### src/rtl/mem_arbiter.sv
// Shares one main-memory port between the I-cache and D-cache line engines.
// D-side wins ties; the I-side is forced through after STARVE_LIMIT straight D wins.
module mem_arbiter #(
    parameter int ADDR_WIDTH   = 32,
    parameter int DATA_WIDTH   = 128,
    parameter int BEATS        = 4,
    parameter int STARVE_LIMIT = 2
) (
    input  logic                  clk,
    input  logic                  reset,
    input  logic                  ic_req_valid,
    input  logic [ADDR_WIDTH-1:0] ic_req_addr,
    output logic                  ic_req_ready,
    output logic                  ic_resp_valid,
    output logic [DATA_WIDTH-1:0] ic_resp_data,
    input  logic                  dc_req_valid,
    input  logic                  dc_req_rnw,
    input  logic [ADDR_WIDTH-1:0] dc_req_addr,
    output logic                  dc_req_ready,
    input  logic                  dc_wdata_valid,
    input  logic [DATA_WIDTH-1:0] dc_wdata,
    output logic                  dc_wdata_ready,
    output logic                  dc_resp_valid,
    output logic [DATA_WIDTH-1:0] dc_resp_data,
    output logic                  mem_req_valid,
    input  logic                  mem_req_ready,
    output logic                  mem_req_rnw,
    output logic [ADDR_WIDTH-1:0] mem_req_addr,
    output logic                  mem_wdata_valid,
    input  logic                  mem_wdata_ready,
    output logic [DATA_WIDTH-1:0] mem_wdata,
    input  logic                  mem_resp_valid,
    input  logic [DATA_WIDTH-1:0] mem_resp_data,
    output logic                  err
);

    localparam int CNT_W = $clog2(BEATS);
    localparam int OFF_W = $clog2(BEATS * DATA_WIDTH / 8);
    localparam int STV_W = $clog2(STARVE_LIMIT + 2);
    localparam logic [ADDR_WIDTH-1:0] LINE_MASK =
        ~((ADDR_WIDTH'(1) << OFF_W) - ADDR_WIDTH'(1));
    localparam logic [CNT_W-1:0] LAST_BEAT  = CNT_W'(BEATS - 1);
    localparam logic [STV_W-1:0] STARVE_MAX = STV_W'(STARVE_LIMIT);

    typedef enum logic [1:0] {IDLE, CMD, WDATA, RDATA} state_t;

    state_t                state, state_next;
    logic                  owner_ic, owner_ic_next;
    logic                  rnw_q, rnw_next;
    logic [ADDR_WIDTH-1:0] addr_q, addr_next;
    logic [CNT_W-1:0]      beat_cnt, beat_cnt_next;
    logic [STV_W-1:0]      starve_cnt, starve_cnt_next;
    logic                  grant_ic;

    always_ff @(posedge clk) begin
        if (reset) begin
            state      <= IDLE;
            owner_ic   <= 1'b0;
            rnw_q      <= 1'b0;
            addr_q     <= '0;
            beat_cnt   <= '0;
            starve_cnt <= '0;
        end else begin
            state      <= state_next;
            owner_ic   <= owner_ic_next;
            rnw_q      <= rnw_next;
            addr_q     <= addr_next;
            beat_cnt   <= beat_cnt_next;
            starve_cnt <= starve_cnt_next;
        end
    end

    always_comb begin
        state_next      = state;
        owner_ic_next   = owner_ic;
        rnw_next        = rnw_q;
        addr_next       = addr_q;
        beat_cnt_next   = beat_cnt;
        starve_cnt_next = starve_cnt;
        grant_ic        = 1'b0;
        ic_req_ready    = 1'b0;
        ic_resp_valid   = 1'b0;
        ic_resp_data    = '0;
        dc_req_ready    = 1'b0;
        dc_wdata_ready  = 1'b0;
        dc_resp_valid   = 1'b0;
        dc_resp_data    = '0;
        mem_req_valid   = 1'b0;
        mem_req_rnw     = 1'b0;
        mem_req_addr    = '0;
        mem_wdata_valid = 1'b0;
        mem_wdata       = '0;
        err             = 1'b0;

        case (state)
            IDLE: begin
                grant_ic = ic_req_valid && (!dc_req_valid || starve_cnt == STARVE_MAX);
                if (ic_req_valid || dc_req_valid) begin
                    owner_ic_next = grant_ic;
                    rnw_next      = grant_ic ? 1'b1 : dc_req_rnw;
                    addr_next     = (grant_ic ? ic_req_addr : dc_req_addr) & LINE_MASK;
                    // Starvation only accrues when the I-side actually lost a tie.
                    if (grant_ic)
                        starve_cnt_next = '0;
                    else if (ic_req_valid && starve_cnt != STARVE_MAX)
                        starve_cnt_next = starve_cnt + STV_W'(1);
                    state_next = CMD;
                end
            end
            CMD: begin
                mem_req_valid = 1'b1;
                mem_req_rnw   = rnw_q;
                mem_req_addr  = addr_q;
                if (mem_req_ready) begin
                    ic_req_ready  = owner_ic;
                    dc_req_ready  = !owner_ic;
                    beat_cnt_next = '0;
                    state_next    = rnw_q ? RDATA : WDATA;
                end
            end
            WDATA: begin
                mem_wdata_valid = dc_wdata_valid;
                mem_wdata       = dc_wdata;
                dc_wdata_ready  = mem_wdata_ready;
                if (dc_wdata_valid && mem_wdata_ready) begin
                    beat_cnt_next = beat_cnt + CNT_W'(1);
                    if (beat_cnt == LAST_BEAT)
                        state_next = IDLE;
                end
            end
            RDATA: begin
                if (mem_resp_valid) begin
                    ic_resp_valid = owner_ic;
                    dc_resp_valid = !owner_ic;
                    ic_resp_data  = owner_ic ? mem_resp_data : '0;
                    dc_resp_data  = owner_ic ? '0 : mem_resp_data;
                    beat_cnt_next = beat_cnt + CNT_W'(1);
                    if (beat_cnt == LAST_BEAT)
                        state_next = IDLE;
                end
            end
            default: state_next = IDLE;
        endcase

        err = mem_resp_valid && (state != RDATA);

        // A reset cycle must not leak a beat or handshake of the aborted transfer.
        if (reset) begin
            ic_req_ready    = 1'b0;
            ic_resp_valid   = 1'b0;
            ic_resp_data    = '0;
            dc_req_ready    = 1'b0;
            dc_wdata_ready  = 1'b0;
            dc_resp_valid   = 1'b0;
            dc_resp_data    = '0;
            mem_req_valid   = 1'b0;
            mem_req_rnw     = 1'b0;
            mem_req_addr    = '0;
            mem_wdata_valid = 1'b0;
            mem_wdata       = '0;
            err             = 1'b0;
        end
    end

endmodule

### config.mk
export PLATFORM = asap7
export DESIGN_NAME = mem_arbiter
export DESIGN_NICKNAME = d
export VERILOG_FILES = /design/src/rtl/mem_arbiter.sv
export SDC_FILE = /design/constraint.sdc
export NUM_CORES = 1
export LEC_CHECK = 0
export ABC_AREA = 0
export CORE_AREA = 1 1 24.8 25
export CORNER = TC
export CTS_CLUSTER_DIAMETER = 10
export DETAILED_ROUTE_END_ITERATION = 10
export DIE_AREA = 0 0 25.8 26
export DONT_BUFFER_PORTS = 1
export PLACE_DENSITY = 0.33
export SETUP_SLACK_MARGIN = 5.0
export SLEW_MARGIN = 40
export SYNTH_ARGS = -nofsm -noshare
export SYNTH_HDL_FRONTEND = slang
export SYNTH_SLANG_ARGS = --single-unit
### constraint.sdc
# times in ps, capacitances in fF
create_clock -name clk -period 354 [get_ports clk]
set_input_delay 70.8 -clock clk [delete_from_list [all_inputs] [get_ports clk]]
set_output_delay 70.8 -clock clk [all_outputs]
set_load 1 [all_outputs]
==> flow_summary.json, run 1 <==
{
  "drc": 0,
  "hpwl_um": 4048,
  "slew_violations": 0,
  "tightest_slew_ps": 106.2,
  "min_path_cells": 1,
  "insertion_delay_ps": 47,
  "r2r_setup_slack_ps": 78,
  "die_area_um2": 670.8,
  "rr_worst_depth": 6,
  "fin_area_um2": 75.09,
  "grt_max_degree": 63,
  "hold_end": "starve_cnt[0]",
  "finalHoldViolCount": 0,
  "grt_pass1_wl_um": 5461,
  "slew_headroom": 0.6681,
  "syn2layout_area_growth_pct": 10.49,
  "routed_wl_um": 4467,
  "min_path_type": "in -> reg",
  "final_nets": 995,
  "ys_warn_count": 1,
  "grt_pass1_vias": 6119,
  "setup_violations": 0,
  "required_ps": 283,
  "wl_m4_um": 1196,
  "synth-seq-area-share": 0.1459,
  "ys_types": 24,
  "drtIter0Drc": 147,
  "cp_data_arrival_time_ps": 283,
  "worstSetupStartpointType": "flip-flop",
  "hold_start": "reset",
  "min_period_ps": 353.5,
  "power_density_nw_per_um2": 5171,
  "ios": 754,
  "peakVddDrop_mv": 1.930,
  "place_area_um2": 71.81,
  "syn_area_per_cell_um2": 0.09935,
  "viasPerCell": 7.784,
  "routedWlPerCell_um": 5.299,
  "clock_skew_ps": 1.950,
  "path_clk_slew_ps": 16,
  "cts.path.max_buffers": 2,
  "drive_gt1_frac": 0.7586,
  "cts_buffers": 5,
  "dr.pass1.iters": 4,
  "p_leak_nw": 90.85,
  "cts_root_buf": "BUFx8",
  "tns_ps": 0,
  "grt_remaining_overflow": 0,
  "status": "finished clean",
  "grtUsageTotal": 0.07274,
  "finalPower_mw": 0.3882,
  "r2r_end": "addr_q[19]",
  "max_freq_ghz": 2.829,
  "synth_cells": 684,
  "fin_crit_sh": 0.9985,
  "hold_buffers": 0,
  "critPathCaptureType": "output port",
  "initial_core_util": 0.1204,
  "worst_hold_slack_ps": 20.62,
  "port_buffers": 0,
  "ant_nets": 0,
  "critPathKind": "reg -> out",
  "row_count": 88,
  "max_cap_viol_count": 0,
  "gp_congestion": 0.6010,
  "netlist_area_um2": 67.96,
  "r2r-start": "state[0]",
  "ys_seq_elements": 34,
  "multi_input_area_um2": 52.44,
  "die_x_um": 25.80,
  "wl_m3_um": 1363,
  "nFillCells": 2233,
  "crit_fanout": 40,
  "clock_sinks": 34,
  "cts_tree": "done",
  "seq_area_um2": 9.914,
  "rsz0062_at_grt": "true",
  "num_vias": 6562,
  "utilization": 0.1330,
  "diodes": 0,
  "die_y_um": 26,
  "core_um2": 564.5,
  "cts_max_level": 2,
  "wl_m2_um": 1199
}
==> area by class of cell <==
type	instances	area share
tap	176	0.06835
multi-input combinational	568	0.6984
sequential	34	0.1320
clock buffer	8	0.01689
timing repair buffer	41	0.07476
inverter	10	0.006019
tie	6	0.003495
==> metrics by stage <==
stage	instances	worst slack [ps]
2_1_floorplan	689	41.85
3_3_place_gp	822	28.64
3_5_place_dp	822	28.66
4_1_cts	831	6.087
5_1_grt	843	-6.792
6_report	843	0.5149
==> flip-flops by register name, indices dropped and copies added, names as in the netlist <==
signal / cells
addr_q: 26
state: 2
beat_cnt: 2
owner_ic: 1
rnw_q: 1
starve_cnt: 2
==> synthesized netlist by cell type, drive strengths merged <==
library cell | number | share of area
NAND3 | 1 | 0.0024
OAI21 | 2 | 0.0034
NAND2 | 3 | 0.0039
OR4 | 29 | 0.044
INV | 10 | 0.0064
OAI22 | 2 | 0.0043
AND2 | 392 | 0.50
OR2 | 28 | 0.036
OA21 | 6 | 0.0090
DFFHQN | 34 | 0.15
NOR2 | 30 | 0.039
AOI211 | 1 | 0.0026
AOI21 | 28 | 0.048
TIELO | 1 | 0.00064
AND4 | 2 | 0.0030
OA211 | 28 | 0.048
AO21 | 5 | 0.0064
AND3 | 7 | 0.0090
AND5 | 1 | 0.0017
BUF | 71 | 0.078
AO32 | 1 | 0.0017
OR3 | 2 | 0.0026
==> how the worst max path moves through the flow <==
stage,startpoint,to,slack [ps],cells after the start
global route,state[1],dc_resp_data[50],-7,5
global placement,mem_resp_valid,ic_resp_data[87],29,6
detailed placement,mem_resp_valid,ic_resp_data[87],29,6
finish,state[1],dc_resp_data[50],0.5,5
CTS,state[1],dc_resp_data[22],6,5
floorplan,reset,dc_resp_data[100],42,6
==> critical path, stage by stage (launching register included) <==
cell and delay [ps]:
DFFHQNx1 57, OR4x1 49, NOR2x1 16, BUFx10 28, BUFx12f 32, AND2x2 30
==> power by group <==
part / total, mW / switching [mW] / internal, mW
clock network: 0.111 / 0.0432 / 0.0678
logic: 0.128 / 0.0655 / 0.0626
registers: 0.149 / 0.0131 / 0.136
==> logic make-up after synthesis <==
| kind of cell | share of synthesized area |
|---|---|
| buffers and inverters | 0.08453 |
| and+or+nand+nor | 0.6454 |
| DFF | 0.1459 |
| other | 0.0006436 |
| AOI/OAI and AO/OA | 0.1236 |
==> what timing repair did <==
action                                 CTS  global route
gates resized for setup                  8             7
cloned                                   0             2
pin swaps                                0             3
setup buffers                            1            10
endpoints found under the hold margin    0             0
setup endpoints to repair              344           299
==> placed cells by master, fill, tap and decap left out <==
cell type / count
INVx1: 9
BUFx24: 1
AOI21x1: 28
BUFx4f: 2
OAI21x1: 2
BUFx4: 1
AO32x1: 1
AO21x1: 5
AOI211x1: 1
NAND3x1: 1
OA211x2: 28
OA21x2: 6
AND2x4: 1
AND2x2: 391
OR4x1: 29
OR2x2: 28
NAND2x1: 3
AND5x1: 1
TIELOx1: 6
NOR2x1: 30
OR3x1: 1
INVx2: 1
AND3x4: 1
AND4x1: 2
DFFHQNx1: 34
AND3x1: 6
OR3x2: 1
OAI22x1: 2
BUFx12f: 4
BUFx8: 5
BUFx2: 1
BUFx3: 22
BUFx10: 5
BUFx6f: 8
==> routing by layer <==
metal / vias up / part of all wire / track usage
M3: 976 / 0.31 / 0.09538
M5: 6 / 0.16 / 0.06378
M1: 2108 / - / -
M6: 2 / 0 / 0
M4: 440 / 0.27 / 0.1057
M2: 3030 / 0.27 / 0.1101
M7: - / 0.00022 / 0
Note: power is estimated with default switching activity, not from simulation.
==> inputs of run 2 (changes only) <==
--- a/config.mk
+++ b/config.mk
@@ -6,11 +6,11 @@
 export NUM_CORES = 1
 export LEC_CHECK = 0
 export ABC_AREA = 0
-export CORE_AREA = 1 1 24.8 25
+export CORE_AREA = 1 1 25 25.2
 export CORNER = TC
 export CTS_CLUSTER_DIAMETER = 10
 export DETAILED_ROUTE_END_ITERATION = 10
-export DIE_AREA = 0 0 25.8 26
+export DIE_AREA = 0 0 26 26.2
 export DONT_BUFFER_PORTS = 1
 export PLACE_DENSITY = 0.33
 export SETUP_SLACK_MARGIN = 5.0
==> constraint.sdc (replaced) <==
# times in ps, capacitances in fF
create_clock -name clk -period 300 [get_ports clk]
set_input_delay 60 -clock clk [delete_from_list [all_inputs] [get_ports clk]]
set_output_delay 60 -clock clk [all_outputs]
set_load 1 [all_outputs]
==> flow_summary.json, run 2 (synthesis gave the netlist of run 1 again) <==
{
  "die_area_um2": 681.2,
  "clock_skew_ps": 2.180,
  "cts.path.max_buffers": 2,
  "peakVddDrop_mv": 2.115,
  "grt_remaining_overflow": 0,
  "rr_worst_depth": 7,
  "largest_register": "addr_q",
  "seq_area_um2": 9.914,
  "die_y_um": 26.20,
  "p_leak_nw": 112.6,
  "min_period_ps": 330.2,
  "cp_data_arrival_time_ps": 270,
  "cts_max_level": 2,
  "finalHoldViolCount": 0,
  "dr.pass1.iters": 4,
  "core_um2": 574.8,
  "max_freq_ghz": 3.029,
  "setup_violations": 407,
  "min_path_cells": 1,
  "hpwl_um": 3895,
  "drive_gt1_frac": 0.7652,
  "p_seq_frac": 0.381,
  "multi_input_area_um2": 54.59,
  "max_cap_viol_count": 0,
  "num_vias": 6726,
  "path_clk_slew_ps": 16,
  "finalPower_mw": 0.4638,
  "critPathCaptureType": "output port",
  "cts_tree": "done",
  "port_buffers": 0,
  "routedWlPerCell_um": 5.107,
  "die_x_um": 26,
  "p_switching_mw": 0.1458,
  "required_ps": 240,
  "utilization": 0.1443,
  "grt_max_degree": 49,
  "gp_congestion": 0.6093,
  "nFillCells": 2232,
  "routed_wl_um": 4433,
  "cts_root_buf": "BUFx8",
  "grt_pass1_wl_um": 5469,
  "crit_fanout": 22,
  "internal_power_mw": 0.3179,
  "status": "finished with violations",
  "ios": 754,
  "worstSetupStartpointType": "flip-flop",
  "insertion_delay_ps": 48,
  "cts_buffers": 5,
  "viasPerCell": 7.749,
  "layout_common_cells": "AND2x2 (353), AND2x4 (39), DFFHQNx1 (34)",
  "fin_crit_sh": 1.101,
  "drc": 0,
  "diodes": 0,
  "combPwrFrac": 0.335,
  "grt_pass1_vias": 6437,
  "p_sw_frac": 0.3143,
  "violations": "setup timing",
  "largest_register_ffs": 26,
  "initial_core_util": 0.1182,
  "final_nets": 1018,
  "row_count": 89,
  "clock_sinks": 34,
  "final_common_cell": "AND2x2",
  "hold_buffers": 0,
  "grtUsageTotal": 0.07088,
  "setup_slack_ps": -30.18,
  "power_density_nw_per_um2": 5590,
  "syn2layout_area_growth_pct": 22.10,
  "critPathKind": "reg -> out",
  "drtIter0Drc": 106,
  "p_clk_frac": 0.284,
  "rsz0062_at_grt": "true",
  "tightest_slew_ps": 103.4,
  "slew_violations": 0,
  "slew_headroom": 0.6768,
  "min_path_type": "in -> reg",
  "ant_nets": 0
}
run 2: worst max-delay path, stage by stage, from the launching register on:
cell and delay (ps):
DFFHQNx1 56, OR4x1 49, NOR2x2 21, BUFx16f 25, BUFx6f 20, BUFx12f 19
AND2x2 24
run 2: worst paths after layout:
| path | slack [ps] | to | startpoint |
|---|---|---|---|
| setup reg to reg | 21 | addr_q[20] | state[1] |
| hold / removal | 23 | starve_cnt[0] | reset |
| hold reg to reg | 66 | starve_cnt[0] | starve_cnt[0] |
| setup / recovery | -30 | ic_resp_data[58] | state[0] |
run 2: repair_timing:
item / in CTS / in global routing
setup buffers: 7 / 9
setup endpoints to repair: 367 / 413
pin swaps: 3 / 2
gates cloned: 11 / 1
resized for setup: 66 / 26
run 2: per-stage QoR:
step	instance area, um2	setup WS (ps)	cells	setup TNS [ps]	hold WS (ps)
2_1_floorplan	68.18	9.445	689	0	63.07
3_3_place_gp	72.90	2.621	832	0	63.92
3_5_place_dp	72.90	2.010	832	0	62.93
4_1_cts	80.03	-31.45	858	-9421	10.50
5_1_grt	82.97	-42.49	868	-13176	12.87
6_report	82.97	-30.18	868	-8407	22.92
run 2: per-layer routing:
metal	track usage	vias up	wire, um
M6	0.001562	8	9
M2	0.1162	3142	1238
M7	0	-	0
M3	0.09906	958	1428
M1	-	2154	-
M5	0.05864	10	678
M4	0.08771	454	1076
run 2: final cells by class:
| cell class | instances | area share |
|---|---|---|
| Multi-Input combinational cell | 568 | 0.6579 |
| Timing Repair Buffer | 64 | 0.1362 |
| Sequential cell | 34 | 0.1195 |
| Tap cell | 178 | 0.06255 |
| Clock buffer | 8 | 0.01529 |
| Inverter | 10 | 0.005447 |
| Tie cell | 6 | 0.003163 |
run 2: power by group through the flow:
stage	registers (mW)	logic, mW	clock network [mW]
3_5_place_dp	0.181	0.151	0
2_1_floorplan	0.179	0.131	0
5_1_grt	0.178	0.165	0.138
3_3_place_gp	0.181	0.151	0
6_report	0.177	0.156	0.132
4_1_cts	0.177	0.157	0.135
==> inputs of run 3 (changes only) <==
--- a/config.mk
+++ b/config.mk
@@ -6,13 +6,13 @@
 export NUM_CORES = 1
 export LEC_CHECK = 0
 export ABC_AREA = 0
-export CORE_AREA = 1 1 25 25.2
+export CORE_AREA = 1 1 24.6 24.8
 export CORNER = TC
 export CTS_CLUSTER_DIAMETER = 10
 export DETAILED_ROUTE_END_ITERATION = 10
-export DIE_AREA = 0 0 26 26.2
+export DIE_AREA = 0 0 25.6 25.8
 export DONT_BUFFER_PORTS = 1
-export PLACE_DENSITY = 0.33
+export PLACE_DENSITY = 0.34
 export SETUP_SLACK_MARGIN = 5.0
 export SLEW_MARGIN = 40
 export SYNTH_ARGS = -nofsm -noshare
==> flow_summary.json, run 3 (synthesis gave the netlist of run 1 again) <==
{
  "ant_nets": 0,
  "slew_headroom": 0.6620,
  "drive_gt1_frac": 0.7664,
  "largest_register_ffs": 26,
  "finalHoldViolCount": 0,
  "wl_m3_um": 1467,
  "grt_pass1_vias": 6241,
  "clock_skew_ps": 2.046,
  "grt_remaining_overflow": 0,
  "place_area_um2": 72.05,
  "peakVddDrop_mv": 2.169,
  "grt_max_degree": 52,
  "slew_violations": 0,
  "final_nets": 1013,
  "combPwrFrac": 0.335,
  "cts_root_buf": "BUFx8",
  "clock_sinks": 34,
  "fin_area_um2": 90.67,
  "cts_max_level": 2,
  "cts_tree": "done",
  "required_ps": 240,
  "core_um2": 553.0,
  "max_cap_viol_count": 0,
  "grt_pass1_wl_um": 5408,
  "drtIter0Drc": 109,
  "die_x_um": 25.60,
  "r2r-start": "state[1]",
  "setup_slack_ps": -32.05,
  "p_switching_mw": 0.1522,
  "violations": "setup timing",
  "fin_crit_sh": 1.107,
  "insertion_delay_ps": 48,
  "critPathKind": "reg -> out",
  "internal_power_mw": 0.3599,
  "max_freq_ghz": 3.012,
  "gp_congestion": 0.6157,
  "startpoint": "state[1]",
  "dr.pass1.iters": 4,
  "setup_violations": 396,
  "utilization": 0.1640,
  "cpPeakStageDelay_ps": 57,
  "row_count": 87,
  "p_leak_nw": 131.2,
  "crit_chain": "OR4x1 -> NOR2x1 -> BUFx6f -> BUFx12f -> AND2x2",
  "cp_data_arrival_time_ps": 272,
  "ios": 754,
  "path_clk_slew_ps": 16,
  "syn2layout_area_growth_pct": 33.43,
  "hpwl_um": 3807,
  "p_clk_frac": 0.321,
  "routedWlPerCell_um": 5.210,
  "diodes": 0,
  "p_sw_frac": 0.2971,
  "cpMaxStageDelayCell": "DFFHQNx1",
  "rsz0062_at_grt": "true",
  "cts_buffers": 5,
  "hold_start": "reset",
  "hold_buffers": 0,
  "grtUsageTotal": 0.07224,
  "largest_register": "addr_q",
  "p_seq_frac": 0.344,
  "port_buffers": 0,
  "power_density_nw_per_um2": 5649,
  "die_area_um2": 660.5,
  "final_common_cell": "AND2x2",
  "die_y_um": 25.80,
  "min_path_type": "in -> reg",
  "routed_wl_um": 4475,
  "crit_fanout": 41,
  "tightest_slew_ps": 108.2,
  "status": "finished with violations",
  "worst_hold_slack_ps": 11.76,
  "cts.path.max_buffers": 2,
  "critPathCaptureType": "output port",
  "num_vias": 6741,
  "worstSetupStartpointType": "flip-flop",
  "wl_m2_um": 1140,
  "layout_common_cells": "AND2x2 (242), AND2x4 (150), DFFHQNx1 (34)",
  "drc": 0,
  "min_period_ps": 332.1,
  "viasPerCell": 7.847,
  "wl_m4_um": 1191,
  "initial_core_util": 0.1229
}
## run 3: cell count changes in the layout (fill, tap and decap cells not counted), sizes merged
cell,before,now
BUF,72,67
## run 3: cell type report
| type | count | area, um2 |
|---|---|---|
| fill | 2128 | 462.4 |
| sequential | 34 | 9.914 |
| inverter | 10 | 0.4811 |
| multi-input combinational | 568 | 61.15 |
| tie | 6 | 0.2624 |
| timing repair buffer | 59 | 12.16 |
| clock buffer | 8 | 1.633 |
| tap | 174 | 5.074 |
## run 3: repair_timing
item | 4_1_cts | 5_1_grt
setup endpoints to repair | 409 | 416
setup buffers | 6 | 7
resized for setup | 110 | 100
pin swaps | 36 | 60
cloned | 8 | 11
## run 3: per-stage QoR
stage,instances,total power [mW],TNS (ps),setup WS (ps)
final,859,0.5122,-6939,-32.05
after detailed placement,819,0.3268,0,8.012
after global placement,819,0.3273,0,8.277
after global routing,859,0.5291,-10715,-36.68
after floorplan,689,0.3096,0,9.445
after CTS,841,0.5052,-7642,-24.80
## run 3: worst max-delay path, delay by kind of cell (launching register included)
family	cells	cell delay [ps]
and+or+nand+nor	3	97
DFF	1	57
buffers and inverters	2	49
## run 3: path summary, 6_finish.rpt
check / to / cells past startpoint / slack (ps)
worst max-delay path: ic_resp_data[30] / 5 / -32
worst min-delay path: starve_cnt[0] / 1 / 12
worst max register to register: addr_q[19] / 7 / 20
worst min register to register: starve_cnt[0] / 1 / 66
## run 3: layer usage
| metal | GRT usage | vias to the layer above |
|---|---|---|
| M1 | - | 2144 |
| M2 | 0.1041 | 3171 |
| M3 | 0.09995 | 973 |
| M4 | 0.1026 | 445 |
| M5 | 0.06455 | 4 |
| M6 | 0.001342 | 4 |
| M7 | 0 | - |
## run 3: power groups by stage
stage               Sequential [mW]  Clock [mW]  Combinational (mW)
detailed placement            0.180           0               0.147
global route                  0.177       0.171               0.181
global placement              0.180           0               0.147
CTS                           0.176       0.168               0.161
floorplan                     0.179           0               0.131
finish                        0.176       0.164               0.172
